===== src/rtl/bp_table_ctrl_if.sv =====
// Fetch/execute access bundle for the branch-prediction pattern table.
// The controller uses the slave modport; the fetch/execute side uses master.
interface bp_table_ctrl_if #(
  parameter int IDX_W = 6
);
  logic             pred_valid;
  logic [IDX_W-1:0] pred_idx;
  logic             pred_ready;
  logic             pred_out_valid;
  logic             pred_taken;
  logic             upd_valid;
  logic [IDX_W-1:0] upd_idx;
  logic             upd_actual;
  logic             upd_ready;

  modport master (
    output pred_valid, pred_idx, upd_valid, upd_idx, upd_actual,
    input  pred_ready, pred_out_valid, pred_taken, upd_ready
  );

  modport slave (
    input  pred_valid, pred_idx, upd_valid, upd_idx, upd_actual,
    output pred_ready, pred_out_valid, pred_taken, upd_ready
  );
endinterface


===== src/rtl/bp_table_ctrl.sv =====
// Branch-prediction pattern table controller: 2^IDX_W two-bit saturating
// counters behind one access port. Predict lookups and buffered training
// updates share the port; a full update queue forces a drain ahead of fetch.
// After reset, a sweep writes every entry to weak not-taken before traffic.
// Optional feature macro: BP_GSHARE_EN (XOR indices with a global history).
module bp_table_ctrl #(
  parameter int IDX_W    = 6,
  parameter int UQ_DEPTH = 2
) (
  input  logic              clk,
  input  logic              rst,       // asynchronous, active low
  bp_table_ctrl_if.slave    bus,
  output logic              init_busy
);

  localparam int ENTRIES = 1 << IDX_W;
  localparam int PTR_W   = $clog2(UQ_DEPTH);
  localparam int CNT_W   = $clog2(UQ_DEPTH + 1);
  localparam logic [CNT_W-1:0] FULL_CNT = CNT_W'(UQ_DEPTH);

  typedef enum logic {S_INIT, S_RUN} state_t;

  state_t           state_reg, state_next;
  logic [IDX_W-1:0] sweep_ptr_reg;
  logic [1:0]       table_mem [ENTRIES];

  // Update queue: storage plus pointers; depth is a power of two so the
  // pointers wrap naturally.
  logic [IDX_W-1:0] uq_idx_mem [UQ_DEPTH];
  logic             uq_act_mem [UQ_DEPTH];
  logic [PTR_W-1:0] wr_ptr_reg, rd_ptr_reg;
  logic [CNT_W-1:0] count_reg;

  logic             pred_out_valid_reg, pred_taken_reg;
  logic             fifo_full, sweep_wr, drain, pred_fire, enq, tbl_we;
  logic [IDX_W-1:0] head_idx, pred_addr, drain_addr, tbl_waddr;
  logic             head_act;
  logic [1:0]       tbl_wdata;

  // Saturating two-bit counter step toward the resolved outcome.
  function automatic logic [1:0] sat_next(input logic [1:0] c, input logic taken);
    if (taken) return (c == 2'b11) ? 2'b11 : c + 2'b01;
    else       return (c == 2'b00) ? 2'b00 : c - 2'b01;
  endfunction

  assign fifo_full = (count_reg == FULL_CNT);
  assign head_idx  = uq_idx_mem[rd_ptr_reg];
  assign head_act  = uq_act_mem[rd_ptr_reg];
  assign pred_fire = bus.pred_valid && bus.pred_ready;
  assign enq       = bus.upd_valid && bus.upd_ready;

`ifdef BP_GSHARE_EN
  logic [IDX_W-1:0] ghr_reg;
  assign pred_addr  = bus.pred_idx ^ ghr_reg;
  assign drain_addr = head_idx ^ ghr_reg;

  // Global history: each drained outcome shifts in at bit 0.
  always_ff @(posedge clk or negedge rst) begin
    if (!rst)       ghr_reg <= '0;
    else if (drain) ghr_reg <= {ghr_reg[IDX_W-2:0], head_act};
  end
`else
  assign pred_addr  = bus.pred_idx;
  assign drain_addr = head_idx;
`endif

  // State register and sweep pointer.
  always_ff @(posedge clk or negedge rst) begin
    if (!rst) begin
      state_reg     <= S_INIT;
      sweep_ptr_reg <= '0;
    end else begin
      state_reg <= state_next;
      if (sweep_wr) sweep_ptr_reg <= sweep_ptr_reg + 1'b1;
    end
  end

  // Next state and per-cycle access arbitration: full queue drains first,
  // then fetch, then any leftover queued update.
  always_comb begin
    state_next     = state_reg;
    init_busy      = 1'b0;
    bus.pred_ready = 1'b0;
    bus.upd_ready  = 1'b0;
    sweep_wr       = 1'b0;
    drain          = 1'b0;
    unique case (state_reg)
      S_INIT: begin
        init_busy = 1'b1;
        sweep_wr  = 1'b1;
        if (&sweep_ptr_reg) state_next = S_RUN;
      end
      S_RUN: begin
        bus.pred_ready = !fifo_full;
        bus.upd_ready  = !fifo_full;
        drain          = fifo_full || (!bus.pred_valid && (count_reg != '0));
      end
      default: state_next = S_INIT;
    endcase
  end

  assign tbl_we    = sweep_wr || drain;
  assign tbl_waddr = sweep_wr ? sweep_ptr_reg : drain_addr;
  assign tbl_wdata = sweep_wr ? 2'b01 : sat_next(table_mem[drain_addr], head_act);

  // Table write port: sweep initialisation or drain read-modify-write.
  always_ff @(posedge clk) begin
    if (tbl_we) table_mem[tbl_waddr] <= tbl_wdata;
  end

  // Queue storage write on enqueue.
  always_ff @(posedge clk) begin
    if (enq) begin
      uq_idx_mem[wr_ptr_reg] <= bus.upd_idx;
      uq_act_mem[wr_ptr_reg] <= bus.upd_actual;
    end
  end

  // Queue pointers and occupancy; simultaneous enqueue and drain cancel.
  always_ff @(posedge clk or negedge rst) begin
    if (!rst) begin
      wr_ptr_reg <= '0;
      rd_ptr_reg <= '0;
      count_reg  <= '0;
    end else begin
      if (enq)   wr_ptr_reg <= wr_ptr_reg + 1'b1;
      if (drain) rd_ptr_reg <= rd_ptr_reg + 1'b1;
      unique case ({enq, drain})
        2'b10:   count_reg <= count_reg + 1'b1;
        2'b01:   count_reg <= count_reg - 1'b1;
        default: count_reg <= count_reg;
      endcase
    end
  end

  // Registered predict result; the taken bit holds until the next result.
  always_ff @(posedge clk or negedge rst) begin
    if (!rst) begin
      pred_out_valid_reg <= 1'b0;
      pred_taken_reg     <= 1'b0;
    end else begin
      pred_out_valid_reg <= pred_fire;
      if (pred_fire) pred_taken_reg <= table_mem[pred_addr][1];
    end
  end

  assign bus.pred_out_valid = pred_out_valid_reg;
  assign bus.pred_taken     = pred_taken_reg;

endmodule


===== src/flat_wrapper.sv =====
// flat-port wrapper written by rule: the top's interface ports become plain ports
module bp_table_ctrl_flat 
#(
  parameter int IDX_W    = 6,
  parameter int UQ_DEPTH = 2
)
  (clk, rst, init_busy, bus_pred_valid, bus_pred_idx, bus_upd_valid, bus_upd_idx, bus_upd_actual, bus_pred_ready, bus_pred_out_valid, bus_pred_taken, bus_upd_ready);
  bp_table_ctrl_if #(.IDX_W(IDX_W)) bus_i ();
  input  logic clk;
  input  logic rst;
  output logic init_busy;
  input wire logic [$bits(bus_i.pred_valid)-1:0] bus_pred_valid;
  input wire logic [$bits(bus_i.pred_idx)-1:0] bus_pred_idx;
  input wire logic [$bits(bus_i.upd_valid)-1:0] bus_upd_valid;
  input wire logic [$bits(bus_i.upd_idx)-1:0] bus_upd_idx;
  input wire logic [$bits(bus_i.upd_actual)-1:0] bus_upd_actual;
  output wire logic [$bits(bus_i.pred_ready)-1:0] bus_pred_ready;
  output wire logic [$bits(bus_i.pred_out_valid)-1:0] bus_pred_out_valid;
  output wire logic [$bits(bus_i.pred_taken)-1:0] bus_pred_taken;
  output wire logic [$bits(bus_i.upd_ready)-1:0] bus_upd_ready;
  assign bus_i.pred_valid = bus_pred_valid;
  assign bus_i.pred_idx = bus_pred_idx;
  assign bus_i.upd_valid = bus_upd_valid;
  assign bus_i.upd_idx = bus_upd_idx;
  assign bus_i.upd_actual = bus_upd_actual;
  assign bus_pred_ready = bus_i.pred_ready;
  assign bus_pred_out_valid = bus_i.pred_out_valid;
  assign bus_pred_taken = bus_i.pred_taken;
  assign bus_upd_ready = bus_i.upd_ready;
  bp_table_ctrl #(.IDX_W(IDX_W), .UQ_DEPTH(UQ_DEPTH)) u_core (.clk(clk), .rst(rst), .bus(bus_i), .init_busy(init_busy));
endmodule

===== config.mk =====
export PLATFORM = ihp-sg13g2
export DESIGN_NAME = bp_table_ctrl_flat
export DESIGN_NICKNAME = d
export VERILOG_FILES = /design/src/rtl/bp_table_ctrl_if.sv /design/src/rtl/bp_table_ctrl.sv /design/src/flat_wrapper.sv
export SDC_FILE = /design/constraint.sdc
export NUM_CORES = 1
export LEC_CHECK = 0
export ABC_AREA = 1
export BUFFER_PORTS_ARGS = -buffer_cell sg13g2_buf_2
export CORE_MARGIN = 17
export CORE_UTILIZATION = 47
export CTS_CLUSTER_DIAMETER = 50
export DETAILED_ROUTE_END_ITERATION = 16
export HOLD_SLACK_MARGIN = 0.12
export PLACE_DENSITY_LB_ADDON = 0.2
export SLEW_MARGIN = 20
export SYNTH_ARGS = -nofsm -noshare
export SYNTH_HDL_FRONTEND = slang
export SYNTH_SLANG_ARGS = --single-unit

===== constraint.sdc =====
create_clock -name clk -period 2.03 [get_ports clk]
set_input_delay 0.1015 -clock clk [delete_from_list [all_inputs] [get_ports clk]]
set_output_delay 0.1015 -clock clk [all_outputs]
set_load 0.02 [all_outputs]

==> summary.txt <==
Status - finished with violations
Violated checks - max-fanout violations
Setup TNS - 0 ps
Max frequency - 526.2 MHz
Total Routing Usage GR - 9.629%
Pins over their fanout limit - 1
Metal4 WL post-DR - 1447 µm
FF-to-FF path depth - 20
Min Clock Period, post-route - 1900 ps
Synth area leaders - dfrbpq_1 42%, nand2_1 11%, nand3_1 9.5%
Iteration-0 DRC Markers - 475
Largest net degree at the start of global routing - 17
Num tapcells - 0
Max clock buf depth - 3
CP arrival - 2160 ps
R2r startpoint - u_core.rd_ptr_reg
DPL Wire Length - 28540 µm
Kind of critical path - reg2reg
Share of cells above drive strength 1 - 18.71%
Pwr Density - 360.7 nW/µm²
Maxcap violations - 0
WL final - 37810 µm
Number of global-route vias before repair - 8711
Lkg Pwr - 1.166 µW
Worst Path Required - 2290 ps
Chip width - 230.1 µm
Nets - 1591
CP Max Fanout - 8
Final Wtd Congestion - 0.4911
Drt drc - 0
Worst setup EP type - flip-flop
Clk sink count - 155
Worst skew pair latency - 380 ps
Clk root buf - buf_8
WHS Path Cells - 6
Area Growth Syn to Fin - 15.17%
Die Ht - 230.1 µm
Antenna-violating nets left - 0
Std-Cell Rows - 51
# IOs - 22
Worst vdd ir - 12180 µV
Post-place setup slack - 42.05 ps
Initial antenna violation count - 0
Mean Syn Cell Area - 13.99 µm²
Yosys top cell by area - dfrbpq_1
Metal2 wire length - 19150 µm
TritonCTS Buffers - 49
Worst slew margin - 88.35%
Synthesized area - 18080 µm²
First-pass GRT wire length - 58370 µm
Crit path launch type - flip-flop
DR pass1 iterations - 4
Worst-path clk slew - 30 ps
Wirelength per Cell - 23.98 µm
Seq cells post-synth - 155
Total die area - 52960 µm²
Antenna Cells - 0
Min-delay worst type - in2reg
Pins Over Slew Limit - 0
Syn. warnings - 1
CTS tree - done
Vias - 8696
RSZ-0062 raised after global routing - true
Vias per std cell - 5.514
Starting density of the core - 47.89%
Cells after Synth - 1292
Metal3 WL - 17200 µm
Max reg flops - 128
Final worst slack - 129.5 ps
H-tree depth - 5
Final design utilization - 55.15%
Crit path launch - u_core.rd_ptr_reg
Port buffer count - 21
Synth cell types - 30
Slew @ Worst Pin - 292.0 ps
Final period util - 93.62%
# fillers - 2155
Finish-stage setup viols - 0
Top-area cell type share of the netlist area - 42.00%
Clock Skew - 12.28 ps
Sequential element share of the synthesized area - 42.00%
Final Hold Vio Count - 0
Remaining Overflow, GRT - 0
Core area - 37750 µm²
HP Start - bus_pred_idx[5]
-- power by group --
part	internal, µW	switching [µW]
registers	3980	0
logic	40.8	87.7
clock network	2340	1060
-- routing by layer --
metal | track usage [%] | part of all wire, % | vias to the layer above
Metal1 | - | - | 4621
Metal2 | 22.93 | 51 | 3852
Metal3 | 16.03 | 45 | 220
Metal4 | 0.2477 | 3.8 | 3
Metal5 | 0 | 0.029 | -
-- area by class of cell --
| type | count | area (µm²) | share of cell area, % |
|---|---|---|---|
| tie cells | 142 | 1031 | 4.949 |
| clock inverters | 5 | 27.22 | 0.1307 |
| clock buffers | 49 | 1504 | 7.224 |
| flip-flops and latches | 155 | 7595 | 36.48 |
| inverters | 148 | 838.3 | 4.026 |
| multi-input cells | 925 | 8105 | 38.92 |
| repair buffers | 153 | 1722 | 8.269 |
-- cells in the final DEF, fill, tap and decap left out, types with 2 or more instances in the layout --
master	Yosys	final
nand2_1	281	281
nand3_1	189	189
dfrbpq_1	155	154
inv_1	140	145
tiehi	1	142
nand2_2	137	137
nor2_1	89	89
nand2b_1	64	64
o21ai_1	62	62
a21oi_1	62	61
buf_1	18	55
buf_2	2	54
buf_8	20	52
buf_16	19	16
buf_4	4	13
dlygate4sd3_1	0	12
nor3_1	8	8
a21oi_2	7	8
xnor2_1	7	7
inv_2	5	5
nand3b_1	5	5
nor2b_1	3	3
nor2_2	3	3
inv_4	2	2
nor2b_2	2	2
a21o_1	2	2
-- logic make-up after synthesis --
kind of cell / share of synthesized area, %
AO/OA/AOI/OAI: 7.005
AND/OR/NAND/NOR: 37.15
other: 0.04014
buffers and inverters: 13.16
XOR/XNOR: 0.6423
flip-flops: 42.00
-- metrics by stage --
stage	instance area, µm²	std cells	hold slack [ps]	power, µW
after CTS	20630	1564	146.4	7537
after global routing	20820	1577	154.2	7697
after global placement	18910	1498	274.5	4121
final	20820	1577	164.9	7510
after detailed placement	18910	1498	283.5	4121
after floorplan	19100	1433	198.5	4086
-- worst paths after layout --
kind                                             end  slack (ps)
max in group asynchronous  u_core.bus.pred_out_valid        1310
setup / recovery             u_core.table_mem[38][0]         130
setup reg to reg             u_core.table_mem[38][0]         130
min in group asynchronous    u_core.sweep_ptr_reg[3]         300
hold / removal                 u_core.bus.pred_taken         160
hold reg to reg              u_core.sweep_ptr_reg[2]         280
-- worst max-delay path, cell delays in order (launching register included) --
cell	delay [ps]
dfrbpq_2	240
inv_4	60
nand2_2	70
nand2_2	130
buf_2	120
buf_8	90
buf_8	80
nand2_1	40
nand3_1	70
nand3_1	60
nand3_1	80
nand3_1	50
nand3_1	110
nand2_2	80
nor2b_2	50
nor2b_2	50
nand2_2	100
buf_8	120
buf_4	100
nand2_2	40
nand2_2	40
-- synthesized netlist by cell type --
master / instances
a21o_1: 2
a21oi_1: 62
a21oi_2: 7
a221oi_1: 1
and2_1: 1
buf_1: 18
buf_16: 19
buf_2: 2
buf_4: 4
buf_8: 20
dfrbpq_1: 155
inv_1: 140
inv_2: 5
inv_4: 2
inv_8: 1
nand2_1: 281
nand2_2: 137
nand2b_1: 64
nand2b_2: 1
nand3_1: 189
nand3b_1: 5
nor2_1: 89
nor2_2: 3
nor2b_1: 3
nor2b_2: 2
nor3_1: 8
o21ai_1: 62
tiehi: 1
xnor2_1: 7
xor2_1: 1
-- repair_timing --
item | 4_1_cts | 5_1_grt
resized for setup | 0 | 25
setup buffers | 0 | 13
endpoints found under the hold margin | 28 | 0
setup endpoints to repair | 0 | 124
hold buffers | 12 | 0
(Power assumes the default switching activity.)
